===== src/rtl/param_reg_resp.sv =====
// Motor-control parameter register bank: one read responder port and
// one write port, each with its own two-state valid/ready handshake FSM.
module param_reg_resp #(
    parameter int          NUM_REGS    = 16,
    parameter logic [31:0] RESET_VALUE = 32'h0
) (
    input  logic        clk,
    input  logic        rstn,
    input  logic [7:0]  r_addr,
    input  logic        r_valid,
    output logic        r_ready,
    output logic [31:0] r_data,
    input  logic [7:0]  w_addr,
    input  logic [31:0] w_data,
    input  logic        w_valid,
    output logic        w_ready,
    output logic        upd_pulse,
    output logic [7:0]  upd_addr,
    output logic        err_pulse
);

    localparam int AW = (NUM_REGS > 1) ? $clog2(NUM_REGS) : 1;

    typedef enum logic {R_IDLE, R_RESP} r_state_e;
    typedef enum logic {W_IDLE, W_ACK}  w_state_e;

    r_state_e    r_state_q, r_state_d;
    w_state_e    w_state_q, w_state_d;
    logic [31:0] regs_q [NUM_REGS];
    logic [31:0] regs_d [NUM_REGS];
    logic [31:0] data_q, data_d;
    logic        r_ready_q, r_ready_d;
    logic        r_oor_q, r_oor_d;
    logic        w_ready_q, w_ready_d;
    logic        upd_pulse_q, upd_pulse_d;
    logic [7:0]  upd_addr_q, upd_addr_d;
    logic        err_pulse_q, err_pulse_d;

    logic          r_in_range;
    logic          w_in_range;
    logic [AW-1:0] r_idx;
    logic [AW-1:0] w_idx;
    logic          w_commit;

    assign r_in_range = ({1'b0, r_addr} < 9'(NUM_REGS));
    assign w_in_range = ({1'b0, w_addr} < 9'(NUM_REGS));
    assign r_idx      = r_addr[AW-1:0];
    assign w_idx      = w_addr[AW-1:0];
    assign w_commit   = (w_state_q == W_ACK) && w_valid && w_in_range;

    // Next-state, register-bank update and pulse generation for both ports
    always_comb begin
        logic rd_err;
        logic wr_err;
        r_state_d   = r_state_q;
        w_state_d   = w_state_q;
        regs_d      = regs_q;
        data_d      = data_q;
        r_ready_d   = r_ready_q;
        r_oor_d     = r_oor_q;
        w_ready_d   = w_ready_q;
        upd_pulse_d = 1'b0;
        upd_addr_d  = upd_addr_q;
        rd_err      = 1'b0;
        wr_err      = 1'b0;

        // Write port; a commit is visible to a same-cycle read lookup
        unique case (w_state_q)
            W_IDLE: begin
                if (w_valid) begin
                    w_state_d = W_ACK;
                    w_ready_d = 1'b1;
                end
            end
            W_ACK: begin
                w_state_d = W_IDLE;
                w_ready_d = 1'b0;
                if (w_valid) begin
                    if (w_in_range) begin
                        regs_d[w_idx] = w_data;
                        upd_pulse_d   = 1'b1;
                        upd_addr_d    = w_addr;
                    end else begin
                        wr_err = 1'b1;
                    end
                end
            end
            default: begin
                w_state_d = W_IDLE;
                w_ready_d = 1'b0;
            end
        endcase

        // Read port; data is captured at lookup and held through response
        unique case (r_state_q)
            R_IDLE: begin
                if (r_valid) begin
                    r_state_d = R_RESP;
                    r_ready_d = 1'b1;
                    r_oor_d   = !r_in_range;
                    if (!r_in_range)
                        data_d = 32'h0;
                    else if (w_commit && (w_addr == r_addr))
                        data_d = w_data;
                    else
                        data_d = regs_q[r_idx];
                end
            end
            R_RESP: begin
                r_state_d = R_IDLE;
                r_ready_d = 1'b0;
                data_d    = 32'h0;
                r_oor_d   = 1'b0;
                rd_err    = r_valid && r_oor_q;
            end
            default: begin
                r_state_d = R_IDLE;
                r_ready_d = 1'b0;
                data_d    = 32'h0;
            end
        endcase

        err_pulse_d = rd_err | wr_err;
    end

    // State and output registers with synchronous active-low reset
    always_ff @(posedge clk) begin
        if (!rstn) begin
            r_state_q   <= R_IDLE;
            w_state_q   <= W_IDLE;
            for (int i = 0; i < NUM_REGS; i++)
                regs_q[i] <= RESET_VALUE;
            data_q      <= 32'h0;
            r_ready_q   <= 1'b0;
            r_oor_q     <= 1'b0;
            w_ready_q   <= 1'b0;
            upd_pulse_q <= 1'b0;
            upd_addr_q  <= 8'h0;
            err_pulse_q <= 1'b0;
        end else begin
            r_state_q   <= r_state_d;
            w_state_q   <= w_state_d;
            regs_q      <= regs_d;
            data_q      <= data_d;
            r_ready_q   <= r_ready_d;
            r_oor_q     <= r_oor_d;
            w_ready_q   <= w_ready_d;
            upd_pulse_q <= upd_pulse_d;
            upd_addr_q  <= upd_addr_d;
            err_pulse_q <= err_pulse_d;
        end
    end

    assign r_ready   = r_ready_q;
    assign r_data    = data_q;
    assign w_ready   = w_ready_q;
    assign upd_pulse = upd_pulse_q;
    assign upd_addr  = upd_addr_q;
    assign err_pulse = err_pulse_q;

endmodule

===== config.mk =====
export PLATFORM = ihp-sg13g2
export DESIGN_NAME = param_reg_resp
export DESIGN_NICKNAME = d
export VERILOG_FILES = /design/src/rtl/param_reg_resp.sv
export SDC_FILE = /design/constraint.sdc
export NUM_CORES = 1
export LEC_CHECK = 0
export ABC_AREA = 1
export BUFFER_PORTS_ARGS = -buffer_cell sg13g2_buf_2
export CAP_MARGIN = 10
export CELL_PAD_IN_SITES_DETAIL_PLACEMENT = 1
export CELL_PAD_IN_SITES_GLOBAL_PLACEMENT = 1
export CORE_MARGIN = 20
export CORE_UTILIZATION = 45
export CTS_CLUSTER_SIZE = 7
export DETAILED_ROUTE_END_ITERATION = 16
export PLACE_DENSITY = 0.86
export RECOVER_POWER = 50
export SKIP_LAST_GASP = 1
export SLEW_MARGIN = 20
export SYNTH_ARGS = -nofsm -noshare
export SYNTH_HDL_FRONTEND = slang
export SYNTH_SLANG_ARGS = --single-unit

===== constraint.sdc =====
create_clock -name clk -period 1.7 [get_ports clk]
set_clock_uncertainty 0.2 [all_clocks]
set_input_delay 0.17 -clock clk [delete_from_list [all_inputs] [get_ports clk]]
set_output_delay 0.17 -clock clk [all_outputs]
set_load 0.005 [all_outputs]

# After elaboration in Yosys (flattened, before gate mapping)
# Index checks and enable logic that the tools add are counted.
# W data, S select, Z words.
# op_classes
mux	25
n_lt_le_gt_ge	5
bitwise	5
n_reduce_logical	8
n_eq_ne	3
# ops
cell	n
$bwmux W512	1
$mux W32	6
$bmux W32 S4	1
$demux W32 S4	1
$pmux W32 S2	1
$lt A8 B5 Y1 const B	2
$ge A5 B5 Y1 const B	2
$mux W1	10
$not A4 Y5	2
$pmux W1 S2	5
$eq A8 B8 Y1	1
$reduce_and A3 Y1	2
$logic_and A1 B1 Y1	5
$lt A5 B1 Y1 const B	1
$ne A2 B2 Y1 const B	2
$not A1 Y1	2
$logic_not A1 Y1	1
$or A1 B1 Y1	1
# word_totals
ff_bits	559
output_inout_bits	44
word_cells	71

# Logic depth before layout (Yosys ltp)
# Gate-level depths: netlist of run 1.
# depth
depth_word	8
mapped_depth	12
ltp_nobuf	9

# Worst setup path before layout of run 1
# OpenSTA, ideal clock, no wires.
# synth_timing
path_kind	input -> register
startpoint	input port w_addr[7]
endpoint	register regs_q[491] (netlist name)
arrival_ns	1.035
required_ns	1.377
cell_stages	12
n_path_buf	4
setup_slack_ns	0.343
path_cell_list	nor2_2 -> nand2_2 -> nor2_2 -> buf_8 -> inv_16 -> nor2_2 -> buf_8 -> nand3_1 -> buf_8 -> buf_16 -> o21ai_1 -> a21oi_2
# synth_between
elab_chain_len	2
# synth_lines
element	line_no	rtl
start, declared	13	input logic [7:0] w_addr,
$lt A8 B5 Y1	46	assign w_in_range = ({1'b0, w_addr} < 9'(NUM_REGS));
$reduce_and A3 Y1 (no source line)	n/a	
end signal, assigned	143	regs_q <= regs_d;
end, declared	29	logic [31:0] regs_q [NUM_REGS];
# No other way between the ends.
# A chain may end at the register's enable or synchronous reset.

# Worst setup path in the final report of run 1
# layout_timing
startpoint	input port w_addr[0]
endpoint	register regs_q[64] (netlist name)
# layout_between
elab_chain_len	6
elab_cells_between_ends	9
cone_classes	order compare (3); mux (3); bitwise (1); reduce/logical (2)
# layout_lines
element	line_no	rtl
$not A4 Y5 (not written as such)	80	regs_d[w_idx] = w_data;
$ge A5 B5 Y1 (not written as such) / $lt A5 B1 Y1 (equally long branches)	80	
$logic_and A1 B1 Y1 (not written as such)	80	
$mux W32 (not written as such)	80	
$demux W32 S4	80	
$bwmux W512	80	
# Several ways; a longest one is shown, not always the timed one.

==> flow_summary.yaml, run 1 <==
cts:
  clockBufferDepth: 3
  numCtsBuffers: 97
  insertion_delay_ns: 0.35
  h-tree-depth: 4
  cts_sinks: 559
  ctsRootBufferMaster: "buf_16"
  cts_tree: "done"
  clkTransAtPathRegs_ns: 0.03
route:
  route.layer.metal2.wl_mm: 97.38
  via_per_inst: 6.935
  metal4_length_mm: 27.35
  top_layer: "Metal5"
  vias: 33995
  drc: 0
  wl_per_cell_um: 40.30
  wl_metal3_mm: 72.50
  ant_nets: 0
  wirelength_mm: 197.5
  drt_iter0_drc: 3607
  drt_first_pass_iters: 5
power:
  sequentialPowerShare_pct: 53.9
  switching_share_pct: 19.12
  p_total_mw: 33.14
  ir_drop_v: 0.009129
  leakagePower_nw: 3009
  clockPowerShare_pct: 39.6
  netSwitchingPower_mw: 6.337
  powerDensity_nw_per_um2: 473.3
  p_comb_share_pct: 6.5
  p_int_mw: 26.80
die:
  rows: 91
  start_util_pct: 45.80
  ioPinCount: 96
  die_w_um: 389.8
  tap_cells: 0
  die_y_um: 389.8
  core_area_um2: 120200
  die_area_um2: 151900
run_status:
  status: "finished with violations"
  violations: "max-fanout violations, negative setup slack"
setup_path:
  cp.arrival_ns: 1.91
  regToRegSetupSlack_ns: -0.13
  startpoint_type: "primary input"
  cpPeakStageDelay_ns: 0.34
  worstPathCellList: "dlygate4sd3_1 > buf_2 > inv_1 > nor2_1 > nand3_1 > buf_8 > buf_1 > o21ai_1 > a21oi_1"
  critical_path_class: "primary input to register"
  timing.rr.start: "w_state_q$_SDFF_PP0_"
  r2r-end: "regs_q[64]$_SDFFE_PN0P_"
  cp_max_fo: 7
  end_kind: "register"
  cpMaxStageDelayCell: "dlygate4sd3_1"
  crit_path_start: "w_addr[0]"
  required_ns: 1.71
  rr_worst_depth: 10
  cp-endpoint: "regs_q[64]$_SDFFE_PN0P_"
sta:
  rsz0062_at_grt: "yes"
  min_period_ns: 1.899
  drv_slew: 0
  hold_violations: 0
  setup_viol: 111
  setup_tns_ns: -4.798
  timing.final.ws_setup_ns: -0.1991
  max-slew-margin-rel_pct: 85.49
  worst_pin_slew_ns: 0.3638
  whs_ns: 0.08802
  drv_fanout: 1
  finalCritPeriodShare_pct: 111.7
  fmax_mhz: 526.6
global_routing:
  grt_max_degree: 17
  grt_overflow: 0
  track_usage_pct: 14.19
  grt_pass1_vias: 30697
  grt_pass1_wl_mm: 250.4
  antenna_found_initial: 2
synth:
  syn_area_um2: 55050
  syn_area_per_cell_um2: 14.68
  synth.largest_area_cell: "dfrbpq_1"
  yosysUniqueCellTypes: 26
  ys_seq_area_share_pct: 49.75
  synth_cells: 3749
  yosysTopAreaCellShare_pct: 49.75
  ys_ff_latch: 559
  ys.warnings.count: 1
  synthTopCellsByArea: "dfrbpq_1, a21oi_1, o21ai_1, nand2_1, nand3_1"
layout:
  drive_above_1_share_pct: 11.41
  fill_cells: 8207
  regArea_um2: 27380
  syn_to_final_growth_pct: 27.18
  final_cells: 4902
  multi_input_area_um2: 19570
  finalNetCount: 4954
placed_design:
  globalplace.congestion: 0.4972
  pre_cts_ws_ns: -0.2457
  place_inst: 4674
  port_buffers: 95
  dp_hpwl_mm: 108.4
job:
  cap_violations: 0
min_path:
  hold_class: "register to register"
## critical path: cells and delay by family
family | cells | cell delay [ns]
buffers and inverters | 5 | 0.92
and+or+nand+nor | 2 | 0.55
AOI/OAI and AO/OA | 2 | 0.25
## how the worst min path moves through the flow
stage / startpoint / end / slack (ns) / cells past startpoint
finish: regs_q[5]$_SDFFE_PN0P_ / regs_q[5]$_SDFFE_PN0P_ / 0.09 / 2
floorplan: w_valid / w_state_q$_SDFF_PP0_ / 0.07 / 2
detailed placement: upd_addr[4]$_SDFFE_PN0P_ / upd_addr[4]$_SDFFE_PN0P_ / 0.07 / 1
global route: w_addr[2] / regs_q[269]$_SDFFE_PN0P_ / 0.08 / 5
global placement: upd_addr[7]$_SDFFE_PN0P_ / upd_addr[7]$_SDFFE_PN0P_ / 0.07 / 1
CTS: w_addr[1] / upd_addr[1]$_SDFFE_PN0P_ / 0.04 / 5
## state kept, by name, indices dropped and copies added, names as in the netlist
register,count
w_state_q,1
r_data,32
upd_pulse,1
w_ready,1
r_oor_q,1
upd_addr,8
r_state_q,1
r_ready,1
regs_q,512
err_pulse,1
## logic make-up after synthesis
family	share of synthesized area, %
and+or+nand+nor	16.96
AOI/OAI and AO/OA	18.19
buffers and inverters	14.90
DFF	49.75
xor gates and xnor gates	0.1846
other	0.01318
## final cells by class
class	count	area share, %
multi-input cells	2258	27.95
tie cells	559	5.795
flip-flops and latches	559	39.12
repair buffers	866	16.43
inverters	561	4.411
clock buffers	97	6.285
clock inverters	1	0.007775
diodes	1	0.007775
## synth_stat cells, drive strengths merged
cell type  number
a21oi         584
and3            5
buf           370
dfrbpq        559
inv           561
nand2         592
nand2b          2
nand3         463
nand3b          1
nor2           53
nor2b          33
nor3            3
nor4            1
o21ai         514
tiehi           1
xnor2           5
xor2            2
## stage by stage
stage                     area (µm²)  utilization (%)
after global placement         62330            51.86
after CTS                      67460            56.12
final                          70010            58.24
after global routing           70010            58.24
after detailed placement       62330            51.86
after floorplan                59100                -
## placed cells by master (no fill, tap or decap), drive strengths merged, types with 38 or more instances in the layout
master | synthesis | layout
nand2 | 592 | 592
inv | 561 | 562
dlygate4sd3 | 0 | 38
o21ai | 514 | 514
nor2 | 53 | 53
tiehi | 1 | 559
dfrbpq | 559 | 559
buf | 370 | 925
a21oi | 584 | 584
nand3 | 463 | 463
## repair_timing
action                                  in CTS  in global routing
hold buffers                                38                  0
gates resized for setup                      5                217
endpoints found under the hold margin      174                  0
setup buffers                                7                 89
endpoints found under the setup margin     148                372
pin swaps                                    1                 37
## power groups by stage
stage               clock (mW)  sequential (mW)  combinational [mW]
finish                    13.1             17.8                2.16
global route              13.5             17.8                2.30
CTS                       12.7             17.9                1.91
detailed placement           0             18.0                1.79
global placement             0             18.0                1.75
floorplan                    0             18.0                1.10
## routing by layer
layer   up-vias  GRT usage, %
Metal1    14323             -
Metal2    16748         37.47
Metal3     2880         19.66
Metal4       44         1.594
Metal5        -             0
Power figures use the tool's default switching activity.
==> run 2, diff against run 1 <==
--- a/config.mk
+++ b/config.mk
@@ -8,7 +8,7 @@
 export ABC_AREA = 1
 export BUFFER_PORTS_ARGS = -buffer_cell sg13g2_buf_2
 export CAP_MARGIN = 10
-export CELL_PAD_IN_SITES_DETAIL_PLACEMENT = 1
+export CELL_PAD_IN_SITES_DETAIL_PLACEMENT = 0
 export CELL_PAD_IN_SITES_GLOBAL_PLACEMENT = 1
 export CORE_MARGIN = 20
 export CORE_UTILIZATION = 45
==> run 2 against run 1 <==
The run ends with max-fanout violations unresolved. Die area is the same. Critical path depth is the same. Setup slack gained 0.24 ns. Clock-buffer cell count is the same. Register-to-register slack gained 0.20 ns. Global-route usage shrank 3.4 points. Via count shrank 20%. Flip-flop and latch count is the same. Non-clock buffer count shrank 87. Sequential share of layout area grew 1.6 points. Combinational power shrank 14%. Total power shrank 2.9%. Critical path type unchanged. Highest routed layer unchanged.
==> flow_summary.yaml, run 2 (synthesis results as in run 1) <==
run_status:
  status: "finished with violations"
  violations: "max-fanout violations"
power:
  p_int_mw: 26.79
  ir_drop_v: 0.01178
  sequentialPowerShare_pct: 55.5
  leakagePower_nw: 3687
  powerDensity_nw_per_um2: 477.9
  p_comb_share_pct: 5.8
  clockPowerShare_pct: 38.8
  switching_share_pct: 16.75
  netSwitchingPower_mw: 5.391
layout:
  syn_to_final_growth_pct: 22.32
  largest_reg_flops: 512
  layout_common_cells: "nand2_1, a21oi_1, inv_1, dfrbpq_1, tiehi"
  antenna_cells: 0
  regArea_um2: 27380
  multi_input_area_um2: 19460
  fill_cells: 6727
  regMostFlops: "regs_q"
  drive_above_1_share_pct: 10.20
  final_common_cell: "nand2_1"
  final_util_pct: 56.02
  finalNetCount: 4867
setup_path:
  r2r-end: "regs_q[241]$_SDFFE_PN0P_"
  end_kind: "register"
  timing.rr.start: "w_state_q$_SDFF_PP0_"
  rr_worst_depth: 9
  critical_path_class: "primary input to register"
  startpoint_type: "primary input"
  required_ns: 1.71
  cp_max_fo: 8
  cp.arrival_ns: 1.67
  regToRegSetupSlack_ns: 0.07
sta:
  whs_ns: 0.06303
  max-slew-margin-rel_pct: 88.69
  timing.final.ws_setup_ns: 0.03670
  rsz0062_at_grt: "yes"
  fmax_mhz: 601.2
  finalCritPeriodShare_pct: 97.84
  min_period_ns: 1.663
  worst_pin_slew_ns: 0.2836
  drv_fanout: 1
  hold_violations: 0
  drv_slew: 0
  setup_viol: 0
route:
  drt_first_pass_iters: 5
  drt_iter0_drc: 1635
  ant_nets: 0
  vias: 27295
  via_per_inst: 5.670
  wl_per_cell_um: 26.56
  wirelength_mm: 127.9
  drc: 0
cts:
  numCtsBuffers: 97
  h-tree-depth: 4
  clockBufferDepth: 3
  cts_sinks: 559
  insertion_delay_ns: 0.34
  cts_tree: "done"
  ctsRootBufferMaster: "buf_16"
  clkTransAtPathRegs_ns: 0.02
global_routing:
  grt_overflow: 0
  track_usage_pct: 10.81
  grt.busiest_layer: "Metal2"
  grt_pass1_vias: 27172
  grt_max_degree: 17
  grt_pass1_wl_mm: 194.2
  grtUsagemetal4_pct: 0.1317
  metal2_usage_pct: 26.37
  metal3_usage_pct: 17.59
  antenna_found_initial: 0
die:
  tap_cells: 0
  die_w_um: 389.8
  core_area_um2: 120200
  die_area_um2: 151900
  die_y_um: 389.8
  start_util_pct: 45.80
  ioPinCount: 96
  rows: 91
job:
  cap_violations: 0
min_path:
  min_to: "upd_addr[1]$_SDFFE_PN0P_"
  hold_class: "primary input to register"
  min_path_cells: 5
  min_from: "w_addr[1]"
placed_design:
  dp_hpwl_mm: 97.84
  port_buffers: 95
  pre_cts_ws_ns: -0.2240
  globalplace.congestion: 0.4972
run 2: critical path, cell delays in order:
cell and delay [ns]:
dlygate4sd3_1 0.35, buf_2 0.12, inv_1 0.08, nor2_1 0.22, nand3_1 0.19, buf_2 0.19, buf_2 0.17, o21ai_1 0.13
a21oi_1 0.05
run 2: how the worst max path moves through the flow:
stage,from,endpoint,slack [ns],cells past startpoint
6_report,w_addr[0],regs_q[80]$_SDFFE_PN0P_,0.04,9
5_1_grt,w_state_q$_SDFF_PP0_,regs_q[241]$_SDFFE_PN0P_,-0.01,9
4_1_cts,w_state_q$_SDFF_PP0_,r_data[19]$_SDFFE_PN0P_,0.005,11
3_5_place_dp,r_addr[1],r_data[18]$_SDFFE_PN0P_,-0.22,11
3_3_place_gp,r_addr[1],r_data[18]$_SDFFE_PN0P_,-0.25,11
2_1_floorplan,w_addr[7],regs_q[491]$_SDFFE_PN0P_,0.34,12
run 2: final cells by class:
type | instances | share of cell area (%)
flip-flops and latches | 559 | 40.67
clock buffers | 97 | 6.535
inverters | 561 | 4.586
multi-input cells | 2258 | 28.90
clock inverters | 1 | 0.008084
tie cells | 559 | 6.025
repair buffers | 779 | 13.27
run 2: metrics by stage:
step                       TNS, ns  std cells  total power, mW  cell area (µm²)
after global routing      -0.03559       4814            32.92            67330
final                            0       4814            32.18            67330
after floorplan                  0       4307            19.10            59100
after CTS                        0       4810            32.18            67360
after global placement      -8.322       4674            19.74            62330
after detailed placement    -10.13       4674            19.75            62330
run 2: metal layers:
metal	part of all wire (%)	wire length, µm
Metal3	45	57080
Metal2	51	64890
Metal4	4.5	5788
Metal5	0.087	111
run 2: timing repair:
item	4_1_cts	5_1_grt
pin swaps	0	3
resized for setup	1	6
endpoints found under the hold margin	230	0
gates cloned	0	0
hold buffers	38	0
setup buffers	0	4
setup endpoints to repair	33	54
run 2: power groups by stage:
stage / Sequential [mW] / Combinational, mW / Clock (mW)
after floorplan: 18.0 / 1.10 / 0
after global placement: 18.0 / 1.75 / 0
after detailed placement: 18.0 / 1.76 / 0
after CTS: 17.9 / 1.82 / 12.5
after global routing: 17.9 / 2.05 / 13.0
final: 17.9 / 1.85 / 12.5
==> run 3, diff against run 2 <==
--- a/config.mk
+++ b/config.mk
@@ -10,10 +10,12 @@
 export CAP_MARGIN = 10
 export CELL_PAD_IN_SITES_DETAIL_PLACEMENT = 0
 export CELL_PAD_IN_SITES_GLOBAL_PLACEMENT = 1
+export CORE_ASPECT_RATIO = 1.1
 export CORE_MARGIN = 20
 export CORE_UTILIZATION = 45
 export CTS_CLUSTER_SIZE = 7
 export DETAILED_ROUTE_END_ITERATION = 16
+export HOLD_SLACK_MARGIN = 0.12
 export PLACE_DENSITY = 0.86
 export RECOVER_POWER = 50
 export SKIP_LAST_GASP = 1
==> run 3 against run 2 <==
The flow finishes with violations (max-fanout violations, negative setup slack). Non-clock buffer count increased by 527. Utilization increased by 7.4 points. Critical path depth increased by 6. Wire length increased by 9.9%. Register-to-register slack got worse by 0.06 ns. Sequential share of layout area decreased by 4.9 points. Hold slack improved by 0.050 ns. Global-route usage increased by 1.1 points. Maximum frequency decreased by 3.6%. Cell count increased by 11%. Critical path type unchanged. Critical endpoint is now regs_q[506]$_SDFFE_PN0P_. Highest routed layer unchanged.
==> flow_summary.yaml, run 3 (synthesis results as in run 1) <==
run_status:
  status: "finished with violations"
  violations: "max-fanout violations, negative setup slack"
placed_design:
  dp_hpwl_mm: 99.72
  port_buffers: 95
  globalplace.congestion: 0.4906
  pre_cts_ws_ns: -0.1625
route:
  vias: 30227
  drc: 0
  drt_first_pass_iters: 5
  wirelength_mm: 140.6
  via_per_inst: 5.659
  drt_iter0_drc: 1889
  ant_nets: 0
  wl_per_cell_um: 26.32
die:
  core_area_um2: 120900
  start_util_pct: 45.54
  die_w_um: 373.5
  tap_cells: 0
  ioPinCount: 96
  rows: 96
  die_y_um: 406.8
  die_area_um2: 151900
global_routing:
  metal3_usage_pct: 18.61
  grtUsagemetal4_pct: 0.5093
  track_usage_pct: 11.92
  grt_pass1_vias: 29609
  metal2_usage_pct: 29.61
  grt_max_degree: 17
  grt.busiest_layer: "Metal2"
  grt_overflow: 0
  antenna_found_initial: 0
  grt_pass1_wl_mm: 212.6
sta:
  hold_violations: 0
  setup_tns_ns: -0.1327
  fmax_mhz: 579.3
  drv_slew: 0
  drv_fanout: 1
  rsz0062_at_grt: "yes"
  setup_viol: 16
  timing.final.ws_setup_ns: -0.02612
  worst_pin_slew_ns: 0.3107
  max-slew-margin-rel_pct: 87.61
  finalCritPeriodShare_pct: 101.5
  min_period_ns: 1.726
  whs_ns: 0.1128
setup_path:
  cpMaxStageDelayCell: "dlygate4sd3_1"
  required_ns: 1.71
  cp_max_fo: 8
  startpoint_type: "primary input"
  cp.arrival_ns: 1.74
  end_kind: "register"
  rr_worst_depth: 14
  regToRegSetupSlack_ns: 0.01
  timing.rr.start: "w_state_q$_SDFF_PP0_"
  critical_path_class: "primary input to register"
  cpPeakStageDelay_ns: 0.40
  r2r-end: "regs_q[506]$_SDFFE_PN0P_"
  worstPathCellList: "dlygate4sd3_1 > nor2_2 > nand2_2 > nor2_2 > buf_8 > inv_16 > nor2_2 > buf_8 > buf_1 > nand3_1 > buf_4 > buf_8 > buf_16 > o21ai_1 > a21oi_1"
min_path:
  min_from: "regs_q[473]$_SDFFE_PN0P_"
  min_to: "regs_q[473]$_SDFFE_PN0P_"
  hold_class: "register to register"
  min_path_cells: 2
cts:
  numCtsBuffers: 97
  clkTransAtPathRegs_ns: 0.02
  h-tree-depth: 4
  ctsRootBufferMaster: "buf_16"
  cts_sinks: 559
  clockBufferDepth: 3
  cts_tree: "done"
  insertion_delay_ns: 0.34
layout:
  regMostFlops: "regs_q"
  final_util_pct: 63.42
  drive_above_1_share_pct: 9.624
  finalNetCount: 5394
  layout_common_cells: "nand2_1, a21oi_1, inv_1, tiehi, dfrbpq_1"
  largest_reg_flops: 512
  final_common_cell: "nand2_1"
  fill_cells: 6024
  syn_to_final_growth_pct: 39.27
  antenna_cells: 0
power:
  powerDensity_nw_per_um2: 421.7
  ir_drop_v: 0.02133
  p_total_mw: 32.33
  leakagePower_nw: 3389
job:
  cap_violations: 0
run 3: changes by cell type in the layout (fill, tap and decap cells not counted), sizes merged:
cell         change
buf             +15
dlygate4sd3    +512
run 3: routing by layer:
metal / share of wire, % / wire length (µm)
Metal2: 51 / 71730
Metal3: 43 / 60030
Metal4: 6.2 / 8687
Metal5: 0.071 / 100
run 3: worst max path at each step:
stage	startpoint	cells after the start	end	slack, ns
finish	w_addr[5]	15	regs_q[506]$_SDFFE_PN0P_	-0.03
detailed placement	w_valid	12	regs_q[229]$_SDFFE_PN0P_	-0.16
global placement	w_addr[2]	12	r_data[9]$_SDFFE_PN0P_	-0.09
floorplan	w_addr[7]	12	regs_q[491]$_SDFFE_PN0P_	0.34
CTS	w_state_q$_SDFF_PP0_	13	regs_q[413]$_SDFFE_PN0P_	0.01
global route	w_state_q$_SDFF_PP0_	13	regs_q[413]$_SDFFE_PN0P_	-0.1
run 3: repair_timing:
| action | 4_1_cts | 5_1_grt |
|---|---|---|
| setup endpoints to repair | 9 | 158 |
| hold buffers | 550 | 0 |
| pin swaps | 1 | 10 |
| setup buffers | 1 | 15 |
| resized for setup | 3 | 24 |
| endpoints found under the hold margin | 555 | 0 |
run 3: power by group:
part / switching (mW) / total, mW / internal, mW
Combinational: 1.24 / 1.95 / 0.713
Sequential: 0.00684 / 17.9 / 17.9
Clock: 4.23 / 12.5 / 8.28
run 3: layout make-up:
cell class,instances,area [µm²],share of cell area (%)
clock inverters,1,5.443,0.007100
clock buffers,97,4400,5.739
flip-flops and latches,559,27390,35.72
inverters,561,3090,4.030
multi-input cells,2258,19480,25.41
repair buffers,1306,18250,23.80
tie cells,559,4057,5.292
run 3: metrics by stage:
stage | cells | area, µm²
final | 5341 | 76660
after global routing | 5341 | 76660
after CTS | 5331 | 76500
after detailed placement | 4682 | 63100
after global placement | 4681 | 63090
after floorplan | 4307 | 59100
run 3: critical path, delay by kind of cell:
kind / cells / cell delay (ns)
AO/OA/AOI/OAI: 2 / 0.15
AND/OR/NAND/NOR: 5 / 0.39
buffers and inverters: 8 / 1.04
